`config.mk`:
```
export PLATFORM = asap7
export DESIGN_NAME = apuracao_resultado
export DESIGN_NICKNAME = d
export VERILOG_FILES = /design/src/rtl/apuracao_pkg.sv /design/src/rtl/bin2bcd_seq.sv /design/src/rtl/apuracao_resultado.sv
export SDC_FILE = /design/constraint.sdc
export NUM_CORES = 1
export LEC_CHECK = 0
export ABC_AREA = 1
export BUFFER_PORTS_ARGS = -buffer_cell BUFx2_ASAP7_75t_R
export CAP_MARGIN = 30
export CORE_UTILIZATION = 40
export CORNER = WC
export CTS_BUF_LIST = BUFx8_ASAP7_75t_R
export CTS_CLUSTER_SIZE = 20
export DETAILED_ROUTE_END_ITERATION = 8
export GPL_TIMING_DRIVEN = 0
export PLACE_DENSITY_LB_ADDON = 0.3
export SYNTH_ARGS = -nofsm -noshare
export SYNTH_HDL_FRONTEND = slang
export SYNTH_SLANG_ARGS = --single-unit
```
`constraint.sdc`:
```
# times in ps, capacitances in fF
create_clock -name clock -period 1256 [get_ports clock]
set_input_delay 376.8 -clock clock [delete_from_list [all_inputs] [get_ports clock]]
set_output_delay 376.8 -clock clock [all_outputs]
set_load 2 [all_outputs]
```
`src/rtl/apuracao_pkg.sv`:
```
// Shared types and constants for the election result tally: FSM encoding,
// candidate codes and the shift-and-add-3 step used by the BCD converter.
package apuracao_pkg;

    typedef enum logic [2:0] {
        IDLE    = 3'd0,
        LATCH   = 3'd1,
        COMPARE = 3'd2,
        CONVERT = 3'd3,
        SHOW    = 3'd4
    } state_t;

    localparam logic [2:0] CAND_MATHEUS  = 3'd0;
    localparam logic [2:0] CAND_LUIS     = 3'd1;
    localparam logic [2:0] CAND_VINICIUS = 3'd2;
    localparam logic [2:0] CAND_RANDOM   = 3'd3;
    localparam logic [2:0] CAND_NULOS    = 3'd4;
    localparam logic [2:0] WINNER_NONE   = 3'd7;

    localparam logic [3:0] BCD_CYCLES = 4'd8;
    localparam logic [1:0] CMP_LAST   = 2'd2;

    function automatic logic [3:0] bcd_add3(input logic [3:0] digit);
        return (digit >= 4'd5) ? (digit + 4'd3) : digit;
    endfunction

    // One double-dabble iteration: correct each digit, then shift in the next binary bit.
    function automatic logic [11:0] bcd_shift_step(input logic [11:0] bcd, input logic bit_in);
        logic [11:0] adj;
        adj = {bcd_add3(bcd[11:8]), bcd_add3(bcd[7:4]), bcd_add3(bcd[3:0])};
        return (adj << 1) | {11'd0, bit_in};
    endfunction

endpackage

```
`src/rtl/bin2bcd_seq.sv`:
```
// Sequential 8-bit binary to three-digit BCD converter: one bit per cycle,
// BCD_CYCLES iterations from the start cycle to the done pulse.
module bin2bcd_seq
    import apuracao_pkg::*;
(
    input  logic       clock,
    input  logic       rst_n,
    input  logic       start,
    input  logic [7:0] value,
    output logic       busy,
    output logic       done,
    output logic [3:0] bcd_centena,
    output logic [3:0] bcd_dezena,
    output logic [3:0] bcd_unidade
);

    localparam logic [3:0] BCD_LAST = BCD_CYCLES - 4'd1;

    logic [7:0]  shift_r;
    logic [11:0] bcd_r;
    logic [3:0]  cnt_r;
    logic        busy_r;
    logic        done_r;

    // The start cycle already performs the first iteration so the run is exactly BCD_CYCLES long.
    always_ff @(posedge clock or negedge rst_n) begin
        if (!rst_n) begin
            shift_r <= 8'd0;
            bcd_r   <= 12'd0;
            cnt_r   <= 4'd0;
            busy_r  <= 1'b0;
            done_r  <= 1'b0;
        end else begin
            done_r <= 1'b0;
            if (start) begin
                bcd_r   <= bcd_shift_step(12'd0, value[7]);
                shift_r <= {value[6:0], 1'b0};
                cnt_r   <= 4'd1;
                busy_r  <= 1'b1;
            end else if (busy_r) begin
                bcd_r   <= bcd_shift_step(bcd_r, shift_r[7]);
                shift_r <= {shift_r[6:0], 1'b0};
                cnt_r   <= cnt_r + 4'd1;
                if (cnt_r == BCD_LAST) begin
                    busy_r <= 1'b0;
                    done_r <= 1'b1;
                end else begin
                    busy_r <= 1'b1;
                end
            end else begin
                cnt_r <= cnt_r;
            end
        end
    end

    assign busy        = busy_r;
    assign done        = done_r;
    assign bcd_centena = bcd_r[11:8];
    assign bcd_dezena  = bcd_r[7:4];
    assign bcd_unidade = bcd_r[3:0];

endmodule

```
`src/rtl/apuracao_resultado.sv`:
```
// Election result tally: latches the totals on a finish rising edge, picks the
// winner (with tie flag) and cycles every total through a BCD display.
module apuracao_resultado
    import apuracao_pkg::*;
#(
    parameter int unsigned DWELL = 4
)
(
    input  logic       clock,
    input  logic       reset_n,
    input  logic       finish,
    input  logic [7:0] totalvotos_matheus,
    input  logic [7:0] totalvotos_luis,
    input  logic [7:0] totalvotos_vinicius,
    input  logic [7:0] totalvotos_random,
    input  logic [7:0] totalvotos_nulos,
    output logic [2:0] winner,
    output logic       tie,
    output logic       done,
    output logic [2:0] disp_sel,
    output logic [3:0] disp_centena,
    output logic [3:0] disp_dezena,
    output logic [3:0] disp_unidade,
    output logic       disp_valid
);

    localparam logic [7:0] DWELL_LAST = 8'(DWELL - 1);

    logic [1:0]      rst_pipe_r;
    logic            rst_early_n_s;
    logic            rst_int_n_s;
    state_t          state_r;
    state_t          state_nx_s;
    logic            finish_prev_r;
    logic [4:0][7:0] lat_r;
    logic [7:0]      max_r;
    logic [2:0]      idx_r;
    logic            tie_run_r;
    logic [1:0]      cmp_cnt_r;
    logic            publish_r;
    logic [7:0]      dwell_cnt_r;
    logic [2:0]      winner_r;
    logic            tie_r;
    logic            done_r;
    logic [2:0]      disp_sel_r;
    logic            disp_valid_r;
    logic [3:0]      cent_r;
    logic [3:0]      dez_r;
    logic [3:0]      uni_r;

    logic            edge_s;
    logic            abort_s;
    logic            conv_start_s;
    logic            conv_finish_s;
    logic [2:0]      sel_nx_s;
    logic [7:0]      conv_value_s;
    logic [7:0]      cand_s;
    logic            conv_busy_s;
    logic            conv_done_s;
    logic [3:0]      conv_cent_s;
    logic [3:0]      conv_dez_s;
    logic [3:0]      conv_uni_s;

    function automatic logic [7:0] pick_total(input logic [4:0][7:0] tot, input logic [2:0] sel);
        logic [7:0] val;
        case (sel)
            CAND_MATHEUS:  val = tot[0];
            CAND_LUIS:     val = tot[1];
            CAND_VINICIUS: val = tot[2];
            CAND_RANDOM:   val = tot[3];
            CAND_NULOS:    val = tot[4];
            default:       val = 8'd0;
        endcase
        return val;
    endfunction

    // Two-flop release; asserting reset_n still clears everything immediately.
    always_ff @(posedge clock or negedge reset_n) begin
        if (!reset_n) begin
            rst_pipe_r <= 2'b00;
        end else begin
            rst_pipe_r <= {rst_pipe_r[0], 1'b1};
        end
    end

    assign rst_early_n_s = rst_pipe_r[0];
    assign rst_int_n_s   = rst_pipe_r[1];

    // Finish history leaves reset one cycle before the FSM, so a level-high finish is never an edge.
    always_ff @(posedge clock or negedge rst_early_n_s) begin
        if (!rst_early_n_s) begin
            finish_prev_r <= 1'b0;
        end else begin
            finish_prev_r <= finish;
        end
    end

    assign edge_s        = finish & ~finish_prev_r;
    assign abort_s       = (state_r != IDLE) & ~finish;
    assign conv_finish_s = conv_done_s & ~conv_busy_s;

    // State register.
    always_ff @(posedge clock or negedge rst_int_n_s) begin
        if (!rst_int_n_s) begin
            state_r <= IDLE;
        end else begin
            state_r <= state_nx_s;
        end
    end

    // Next-state logic; also decides when a conversion starts and for which total.
    always_comb begin
        state_nx_s   = state_r;
        conv_start_s = 1'b0;
        sel_nx_s     = disp_sel_r;
        if (abort_s) begin
            state_nx_s = IDLE;
        end else begin
            case (state_r)
                IDLE: begin
                    if (edge_s) state_nx_s = LATCH;
                    else        state_nx_s = IDLE;
                end
                LATCH: begin
                    state_nx_s = COMPARE;
                end
                COMPARE: begin
                    if (cmp_cnt_r == CMP_LAST) begin
                        state_nx_s   = CONVERT;
                        conv_start_s = 1'b1;
                        sel_nx_s     = CAND_MATHEUS;
                    end else begin
                        state_nx_s = COMPARE;
                    end
                end
                CONVERT: begin
                    if (conv_finish_s) state_nx_s = SHOW;
                    else               state_nx_s = CONVERT;
                end
                SHOW: begin
                    if (dwell_cnt_r == DWELL_LAST) begin
                        state_nx_s   = CONVERT;
                        conv_start_s = 1'b1;
                        sel_nx_s     = (disp_sel_r == CAND_NULOS) ? CAND_MATHEUS : (disp_sel_r + 3'd1);
                    end else begin
                        state_nx_s = SHOW;
                    end
                end
                default: begin
                    state_nx_s = IDLE;
                end
            endcase
        end
    end

    // Candidate under test in each compare step: luis, vinicius, random.
    always_comb begin
        case (cmp_cnt_r)
            2'd0:    cand_s = lat_r[1];
            2'd1:    cand_s = lat_r[2];
            2'd2:    cand_s = lat_r[3];
            default: cand_s = 8'd0;
        endcase
    end

    assign conv_value_s = pick_total(lat_r, sel_nx_s);

    // Datapath: latching, running max, result publication and display registers.
    always_ff @(posedge clock or negedge rst_int_n_s) begin
        if (!rst_int_n_s) begin
            lat_r        <= '0;
            max_r        <= 8'd0;
            idx_r        <= CAND_MATHEUS;
            tie_run_r    <= 1'b0;
            cmp_cnt_r    <= 2'd0;
            publish_r    <= 1'b0;
            dwell_cnt_r  <= 8'd0;
            winner_r     <= WINNER_NONE;
            tie_r        <= 1'b0;
            done_r       <= 1'b0;
            disp_sel_r   <= CAND_MATHEUS;
            disp_valid_r <= 1'b0;
            cent_r       <= 4'd0;
            dez_r        <= 4'd0;
            uni_r        <= 4'd0;
        end else if (abort_s) begin
            cmp_cnt_r    <= 2'd0;
            publish_r    <= 1'b0;
            dwell_cnt_r  <= 8'd0;
            winner_r     <= WINNER_NONE;
            tie_r        <= 1'b0;
            done_r       <= 1'b0;
            disp_sel_r   <= CAND_MATHEUS;
            disp_valid_r <= 1'b0;
            cent_r       <= 4'd0;
            dez_r        <= 4'd0;
            uni_r        <= 4'd0;
        end else begin
            if (publish_r) begin
                done_r    <= 1'b1;
                tie_r     <= tie_run_r;
                winner_r  <= (max_r == 8'd0) ? WINNER_NONE : idx_r;
                publish_r <= 1'b0;
            end
            if (conv_start_s) begin
                disp_sel_r <= sel_nx_s;
            end
            case (state_r)
                LATCH: begin
                    lat_r     <= {totalvotos_nulos, totalvotos_random, totalvotos_vinicius,
                                  totalvotos_luis, totalvotos_matheus};
                    max_r     <= totalvotos_matheus;
                    idx_r     <= CAND_MATHEUS;
                    tie_run_r <= 1'b0;
                    cmp_cnt_r <= 2'd0;
                end
                COMPARE: begin
                    // Only a strictly greater total moves the index, so ties keep the lowest code.
                    if (cand_s > max_r) begin
                        max_r     <= cand_s;
                        idx_r     <= {1'b0, cmp_cnt_r} + 3'd1;
                        tie_run_r <= 1'b0;
                    end else if ((cand_s == max_r) && (cand_s != 8'd0)) begin
                        tie_run_r <= 1'b1;
                    end else begin
                        tie_run_r <= tie_run_r;
                    end
                    cmp_cnt_r <= cmp_cnt_r + 2'd1;
                    if (cmp_cnt_r == CMP_LAST) begin
                        publish_r <= 1'b1;
                    end
                end
                CONVERT: begin
                    if (conv_finish_s) begin
                        cent_r       <= conv_cent_s;
                        dez_r        <= conv_dez_s;
                        uni_r        <= conv_uni_s;
                        disp_valid_r <= 1'b1;
                        dwell_cnt_r  <= 8'd0;
                    end
                end
                SHOW: begin
                    if (dwell_cnt_r == DWELL_LAST) begin
                        disp_valid_r <= 1'b0;
                    end else begin
                        dwell_cnt_r <= dwell_cnt_r + 8'd1;
                    end
                end
                default: begin
                end
            endcase
        end
    end

    bin2bcd_seq u_bin2bcd (
        .clock       (clock),
        .rst_n       (rst_int_n_s),
        .start       (conv_start_s),
        .value       (conv_value_s),
        .busy        (conv_busy_s),
        .done        (conv_done_s),
        .bcd_centena (conv_cent_s),
        .bcd_dezena  (conv_dez_s),
        .bcd_unidade (conv_uni_s)
    );

    assign winner       = winner_r;
    assign tie          = tie_r;
    assign done         = done_r;
    assign disp_sel     = disp_sel_r;
    assign disp_valid   = disp_valid_r;
    assign disp_centena = cent_r;
    assign disp_dezena  = dez_r;
    assign disp_unidade = uni_r;

endmodule

```
==> flow_summary.toml, run 1 <==
[yosys]
yosysSeqAreaShare = 0.406
yosysTopAreaCell = "DFFASRHQNx1"
synth-seq-cells = 115
synth_area_per_cell_um2 = 0.136
synth_top_area_frac = 0.406
yosysUniqueCellTypes = 34
synthFlopType = "DFFASRHQNx1"
synth_area_um2 = 107
synth_area_leaders = "DFFASRHQNx1 (41%), NAND3x1 (8.7%), AO21x1 (6.8%)"
async_reset_ff_frac = 1.00
ys_warn_count = 1
syn-instance-count = 788

[drt]
wl_per_cell_um = 1.94
drc = 0
vias_per_cell = 6.62
detail_route.iter0.violations = 133
via_count = 7423
firstDrtPassIters = 4
ant_nets = 0
drt_wl_total_mm = 2.17

[clocking]
cts_resized = 0
path_clk_slew_ps = 22
clk_latency_ps = 92
cts-root-buf = "BUFx8"
cts_tree = "done"
cts_buffer_depth = 2
hold_buffers = 0
numCtsBuffers = 17
cts_setup_buffers = 0
h-tree-depth = 4
clock_sinks = 115

[critical_path]
setup.worst_path.end = "u_bin2bcd.shift_r[3]"
crit_required_ps = 1310
critPathKind = "input pin to register"
reg2reg_to = "u_bin2bcd.shift_r[3]"
reg2reg_depth = 11
r2r_slack_ps = 651
crit_start = "finish"
worstReg2RegStart = "state_r[1]"
startpoint_type = "input pin"
worst-path-max-fanout = 8
arrival_ps = 843
critPathCaptureType = "register"

[die]
start_util = 0.406
design.core.area_um2 = 264
rows = 60
die_area_um2 = 338
top_level_ports = 64
die_h_um = 18.4
die_width_um = 18.4

[job]
cap_violations = 0

[sta]
slew_headroom = 0.521
finalSetupViolations = 0
rsz0062_at_grt = "no"
setup_ws_ps = 467
fin_worst_skew_ps = 7.21
period_share = 0.628
setup_tns_ps = 0
max_freq_mhz = 1270
worstMarginPinSlew_ps = 153
final_max_slew_viol_count = 0
layout_min_cycle_time_ps = 789
hold_viol = 0

[place]
dpl_worst_slack_ps = 384
portBuffers = 63
gp_congestion = 0.566
hpwl_mm = 1.71
placed_area_um2 = 121

[global_route]
grt_max_degree = 39
grt_pass1_wl_mm = 3.44
track_usage = 0.0796
grt_pass1_vias = 6692
grt-ovfl-total = 0

[status]
outcome = "complete, no violations"

[finish]
drive_gt1_frac = 0.209
area_growth_syn_to_layout_pct = 17.0
final_nets = 1031
final_cell_area_um2 = 126
diodes = 0

[pwr]
irDropWorstVdd_uv = 1520
power.density_mw_per_mm2 = 3550
leakagePower_nw = 1210

[min_path]
hp-class = "register to asynchronous set/reset pin"
==> power breakdown <==
part	internal (mW)	leakage, nW	switching (mW)
Clock	0.0396	73.4	0.0372
Combinational	0.0938	887	0.142
Sequential	0.111	247	0.0204
==> synth_stat cells, drive strengths merged (6+ instances only) <==
cell / n
AO22: 15
AND2: 20
DFFASRHQN: 115
OAI21: 50
AO21: 83
BUF: 41
NOR3: 12
NOR2: 64
NAND3: 60
OR3: 12
OA21: 15
NAND2: 80
AOI21: 15
AND3: 48
INV: 131
AOI22: 6
==> cells in the final DEF (no fill, tap or decap), types with 4 or more instances in the layout <==
master / n
OA21x2: 15
AND3x1: 48
AND2x2: 20
OA211x2: 4
BUFx8: 17
AO22x1: 15
NOR2x1: 59
NAND3x1: 58
OAI21x1: 50
DFFASRHQNx1: 115
INVx2: 8
BUFx2: 96
AOI21x1: 15
OR3x1: 12
AO21x1: 83
AOI22x1: 6
NOR2x2: 5
NOR3x1: 12
NAND2x2: 17
INVx1: 127
INVx4: 4
NAND2x1: 63
AO32x1: 4
TIEHIx1: 116
==> sequential cells by signal, summed over array words and instances, names as in the netlist, 4 cells and up <==
signal             flops
disp_unidade           4
max_r                  8
dwell_cnt_r            8
lat_r                 40
u_bin2bcd.shift_r      7
disp_dezena            4
u_bin2bcd.cnt_r        4
disp_centena           4
u_bin2bcd.bcd_r       12
==> area by class of cell <==
type	instances	area (µm²)
fill	1447	139
buffer	41	3.48
multi-input combinational	500	54.4
inverter	131	5.90
clock inverter	15	1.15
timing repair buffer	66	5.55
clock buffer	17	2.97
sequential	115	43.6
tap	120	3.50
tie	116	5.07
==> layer usage <==
metal / vias to the layer above / track usage / wire length (µm)
M2: 4135 / 0.195 / 885
M7: - / 0 / 0
M3: 364 / 0.157 / 1080
M6: 0 / 0 / 0
M4: 64 / 0.0190 / 159
M5: 0 / 0.0195 / 53
M1: 2860 / - / -
==> cell families after synthesis <==
kind of cell              count (synthesis)  share of synthesized area
and+or+nand+nor                         302                      0.310
AOI/OAI and AO/OA                       195                      0.192
buffers and inverters                   172                     0.0870
DFF                                     115                      0.406
xor gates and xnor gates                  3                    0.00448
other                                     1                   0.000407
==> how the worst min path moves through the flow <==
stage | to | startpoint | depth (start not counted) | slack [ps]
after detailed placement | finish_prev_r | rst_pipe_r[0] | 1 | 66
final | finish_prev_r | rst_pipe_r[0] | 1 | 66
after floorplan | finish_prev_r | rst_pipe_r[0] | 1 | 64
after CTS | finish_prev_r | rst_pipe_r[0] | 1 | 67
after global routing | finish_prev_r | rst_pipe_r[0] | 1 | 68
after global placement | finish_prev_r | rst_pipe_r[0] | 1 | 65
==> stage by stage <==
step	utilization	hold slack, ps	cells	total power, mW
finish	0.475	66.1	1121	0.445
global route	0.475	68.2	1121	0.464
CTS	0.475	67.1	1121	0.447
detailed placement	0.460	66.3	1089	0.370
global placement	0.456	64.7	1086	0.368
floorplan	-	63.9	903	0.338
==> critical path: stages <==
cell,delay [ps]
BUFx2,40
INVx2,35
OAI21x1,64
NAND2x2,67
AND2x2,59
OAI21x1,33
NOR2x2,53
NAND3x1,26
NAND2x1,29
NOR3x1,28
OAI21x1,25
Power figures use the tool's default switching activity.
==> inputs of run 2 (changes only) <==
Clock period 1256 ps to 675 ps, I/O delays scaled along.
==> run 2 against run 1 <==
- core utilization increased by 0.077 points
- cell count about the same
- critical path depth unchanged
- design area increased by 0.16%
- total power increased by 88%
- global-route usage increased by 0.074 points
- critical path type unchanged
- largest cell class unchanged
- count of clock-buffer cells in the layout increased by 1
- critical endpoint unchanged
- worst setup slack got worse by 410 ps
==> flow_summary.toml, run 2 (synthesis results as in run 1) <==
[status]
outcome = "complete, no violations"

[clocking]
cts_resized = 0
path_clk_slew_ps = 23
hold_buffers = 0
cts_buffer_depth = 2
cts_setup_buffers = 0
cts-root-buf = "BUFx8"
clk_latency_ps = 91
clock_sinks = 115
numCtsBuffers = 17
h-tree-depth = 4
cts_tree = "done"

[drt]
detail_route.iter0.violations = 167
vias_per_cell = 6.58
drt_wl_total_mm = 2.20
firstDrtPassIters = 4
wl_m2_um = 913
wl_per_cell_um = 1.96
via_count = 7371
ant_nets = 0
wl_m3_mm = 1.09
dr_wl_m4_um = 139
drc = 0

[place]
hpwl_mm = 1.70
portBuffers = 63
dpl_worst_slack_ps = -31.3
gp_congestion = 0.574

[sta]
layout_min_cycle_time_ps = 615
slew_headroom = 0.545
setup_ws_ps = 59.9
max_freq_mhz = 1630
finalSetupViolations = 0
worstMarginPinSlew_ps = 146
fin_worst_skew_ps = 6.62
period_share = 0.911
setup_tns_ps = 0
rsz0062_at_grt = "no"
whs_ps = 65.9
final_max_slew_viol_count = 0
hold_viol = 0

[global_route]
grt_pass1_vias = 6742
track_usage = 0.0804
grt-ovfl-total = 0
grt_max_degree = 41
grt_pass1_wl_mm = 3.46

[die]
die_h_um = 18.4
start_util = 0.406
top_level_ports = 64
die_width_um = 18.4
design.core.area_um2 = 264
die_area_um2 = 338
rows = 60

[finish]
area_growth_syn_to_layout_pct = 17.2
largest_reg_flops = 40
top_register = "lat_r"
final_nets = 1030
drive_gt1_frac = 0.211
multi_input_area_um2 = 54.4
diodes = 0
regArea_um2 = 43.6
largest_registers = "lat_r: 40 flops, u_bin2bcd.bcd_r: 12 flops"
layout_commonest_cell = "INVx1"
nFillCells = 1405
layout_common_cells = "INVx1 (124), TIEHIx1 (116), DFFASRHQNx1 (115)"

[critical_path]
worst-path-max-fanout = 8
crit_required_ps = 728
path_cells = "BUFx2 -> INVx2 -> OAI21x1 -> NAND2x2 -> AND2x2 -> OAI21x1 -> NOR2x2 -> NAND3x1 -> NAND2x1 -> NOR3x1 -> OAI21x1"
cpMostUsedCell = "OAI21x1"
slowest_delay_ps = 64
startpoint_type = "input pin"
critPathKind = "input pin to register"
cp_slowest_cell = "NAND2x2"
crit_family = "simple AND/OR/NAND/NOR gates"
arrival_ps = 668
critPathCaptureType = "register"
crit_buf_inv = 2

[job]
cap_violations = 0

[pwr]
leakagePower_nw = 1210
power.density_mw_per_mm2 = 6650
irDropWorstVdd_uv = 2710

[min_path]
hp-class = "register to asynchronous set/reset pin"
-- run 2: worst paths after layout --
kind / slack, ps / depth (start not counted) / startpoint / to
setup / recovery: 60 / 11 / finish / u_bin2bcd.shift_r[3]
hold / removal: 66 / 1 / rst_pipe_r[0] / finish_prev_r
setup reg to reg: 75 / 10 / state_r[0] / u_bin2bcd.shift_r[3]
hold reg to reg: 66 / 1 / rst_pipe_r[0] / finish_prev_r
max in group asynchronous: 420 / 2 / rst_pipe_r[1] / winner[2]
min in group clock: 73 / 1 / rst_pipe_r[0] / rst_pipe_r[1]
-- run 2: power by group --
| part | total [mW] | switching [mW] | internal [mW] |
|---|---|---|---|
| Sequential | 0.245 | 0.0376 | 0.207 |
| Combinational | 0.439 | 0.264 | 0.174 |
| Clock | 0.152 | 0.0724 | 0.0791 |
-- run 2: stage by stage --
stage / util / power (mW) / std cells / cell area, µm²
2_1_floorplan: - / 0.628 / 903 / 112
3_3_place_gp: 0.456 / 0.683 / 1086 / 121
3_5_place_dp: 0.459 / 0.687 / 1088 / 121
4_1_cts: 0.476 / 0.839 / 1120 / 126
5_1_grt: 0.476 / 0.871 / 1120 / 126
6_report: 0.476 / 0.836 / 1120 / 126
-- run 2: area by class of cell --
cell class / instances / area share
multi-input combinational: 500 / 0.432
sequential: 115 / 0.346
inverter: 131 / 0.0470
timing repair buffer: 65 / 0.0416
tie: 116 / 0.0403
tap: 120 / 0.0278
buffer: 41 / 0.0277
clock buffer: 18 / 0.0250
clock inverter: 14 / 0.0118
-- run 2: layer usage --
| layer | GRT usage | part of all wire | vias up |
|---|---|---|---|
| M1 | - | - | 2858 |
| M2 | 0.194 | 0.42 | 4149 |
| M3 | 0.159 | 0.50 | 311 |
| M4 | 0.0185 | 0.063 | 53 |
| M5 | 0.0221 | 0.025 | 0 |
| M6 | 0 | 0 | 0 |
| M7 | 0 | 0 | - |
==> inputs of run 3 (changes only) <==
Clock period 675 ps to 590 ps, I/O delays scaled along.
==> run 3 against run 2 <==
- sequential cell count unchanged
- first-iteration DRC count decreased by 12%
- sequential power up 14%
- clock power rose by 14%
- largest power group unchanged
==> flow_summary.toml, run 3 (synthesis results as in run 1) <==
[finish]
diodes = 0
area_growth_syn_to_layout_pct = 19.3
nFillCells = 1388
regArea_um2 = 43.6
final_nets = 1046
layout_commonest_cell = "INVx1"
multi_input_area_um2 = 55.0
top_register = "lat_r"
drive_gt1_frac = 0.232
final_cell_area_um2 = 128
largest_registers = "lat_r: 40 flops, u_bin2bcd.bcd_r: 12 flops"
largest_reg_flops = 40
layout_common_cells = "INVx1 (122), TIEHIx1 (116), DFFASRHQNx1 (115)"

[critical_path]
worstReg2RegStart = "cmp_cnt_r[0]"
arrival_ps = 631
critPathKind = "register to register"
critPathCaptureType = "register"
startpoint_type = "register"
crit_required_ps = 649
crit_start = "cmp_cnt_r[0]"
worst-path-max-fanout = 6

[clocking]
numCtsBuffers = 17
cts-root-buf = "BUFx8"
path_clk_slew_ps = 23
cts_tree = "done"
clk_latency_ps = 91
cts_buffer_depth = 2
clock_sinks = 115
h-tree-depth = 4
hold_buffers = 0

[sta]
setup_tns_ps = 0
worstMarginPinSlew_ps = 147
layout_min_cycle_time_ps = 572
period_share = 0.970
setup_ws_ps = 17.6
fin_worst_skew_ps = 6.76
finalSetupViolations = 0
max_freq_mhz = 1750
slew_headroom = 0.541
hold_viol = 0
final_max_slew_viol_count = 0

[min_path]
hp-class = "register to asynchronous set/reset pin"

[drt]
firstDrtPassIters = 3
vias_per_cell = 6.59
drc = 0
drt_wl_total_mm = 2.23
detail_route.iter0.violations = 147
wl_per_cell_um = 1.96
wl_m2_um = 918
via_count = 7486
ant_nets = 0
dr_wl_m4_um = 143
wl_m3_mm = 1.11

[die]
rows = 60
design.core.area_um2 = 264
die_width_um = 18.4
die_h_um = 18.4
top_level_ports = 64
start_util = 0.406
die_area_um2 = 338

[place]
gp_congestion = 0.574
hpwl_mm = 1.70
portBuffers = 63
placed_area_um2 = 121
dpl_worst_slack_ps = -90.8

[global_route]
grt-ovfl-total = 0
track_usage = 0.0811
grt_pass1_wl_mm = 3.50
grt_pass1_vias = 6833
grt_max_degree = 41

[job]
cap_violations = 0

[status]
outcome = "complete, no violations"

[pwr]
power_mw = 0.973
leakagePower_nw = 1260
power.density_mw_per_mm2 = 7600
irDropWorstVdd_uv = 3160
run 3: changes by cell type in the layout (fill, tap and decap cells not counted), sizes merged:
cell  previous run  this run
BUF            124       140
run 3: path summary, 6_finish.rpt:
kind	endpoint	slack, ps	depth (start not counted)
hold reg to reg	finish_prev_r	66	1
setup / recovery	max_r[4]	18	14
min in group clock	rst_pipe_r[1]	73	1
max in group asynchronous	winner[2]	338	2
hold / removal	finish_prev_r	66	1
setup reg to reg	max_r[4]	18	14
run 3: power breakdown:
group / switching (mW) / internal (mW) / leakage [nW]
Combinational: 0.311 / 0.209 / 928
Clock: 0.0832 / 0.0905 / 80.4
Sequential: 0.0413 / 0.237 / 247
run 3: per-layer routing:
| metal | GRT usage | up-vias | share of wire |
|---|---|---|---|
| M7 | 0 | - | 0 |
| M6 | 0 | 0 | 0 |
| M5 | 0.0221 | 0 | 0.026 |
| M4 | 0.0185 | 53 | 0.064 |
| M3 | 0.161 | 328 | 0.50 |
| M2 | 0.196 | 4218 | 0.41 |
| M1 | - | 2887 | - |
run 3: worst max-delay path, stage by stage (launching register included):
cell and delay [ps]:
DFFASRHQNx1 89, BUFx6f 40, NAND2x2 27, BUFx3 43, BUFx2 35, OAI22x1 34, OAI21x1 35, NAND2x1 29
NOR2x1 30, NAND3x1 27, NOR2x1 28, OAI21x1 36, BUFx6f 41, NAND3x1 22, NAND2x2 20
run 3: cell type report:
| cell class | count | area share |
|---|---|---|
| multi-input cells | 500 | 0.429 |
| inverters | 131 | 0.0464 |
| repair buffers | 81 | 0.0526 |
| well taps | 120 | 0.0273 |
| flip-flops and latches | 115 | 0.340 |
| plain buffers | 41 | 0.0281 |
| tie cells | 116 | 0.0396 |
| clock buffers | 18 | 0.0246 |
| clock inverters | 14 | 0.0116 |
run 3: what timing repair did:
| item | 4_1_cts | 5_1_grt |
|---|---|---|
| gates cloned | 0 | 1 |
| pin swaps | 6 | 3 |
| setup buffers | 9 | 6 |
| setup endpoints to repair | 16 | 18 |
| gates resized for setup | 6 | 9 |
run 3: per-stage QoR:
stage               hold slack [ps]  utilization  instances
finish                         65.9        0.485       1136
floorplan                      63.9            -        903
global placement               64.7        0.456       1086
global route                   65.4        0.485       1136
detailed placement             66.2        0.459       1088
CTS                            67.0        0.481       1129
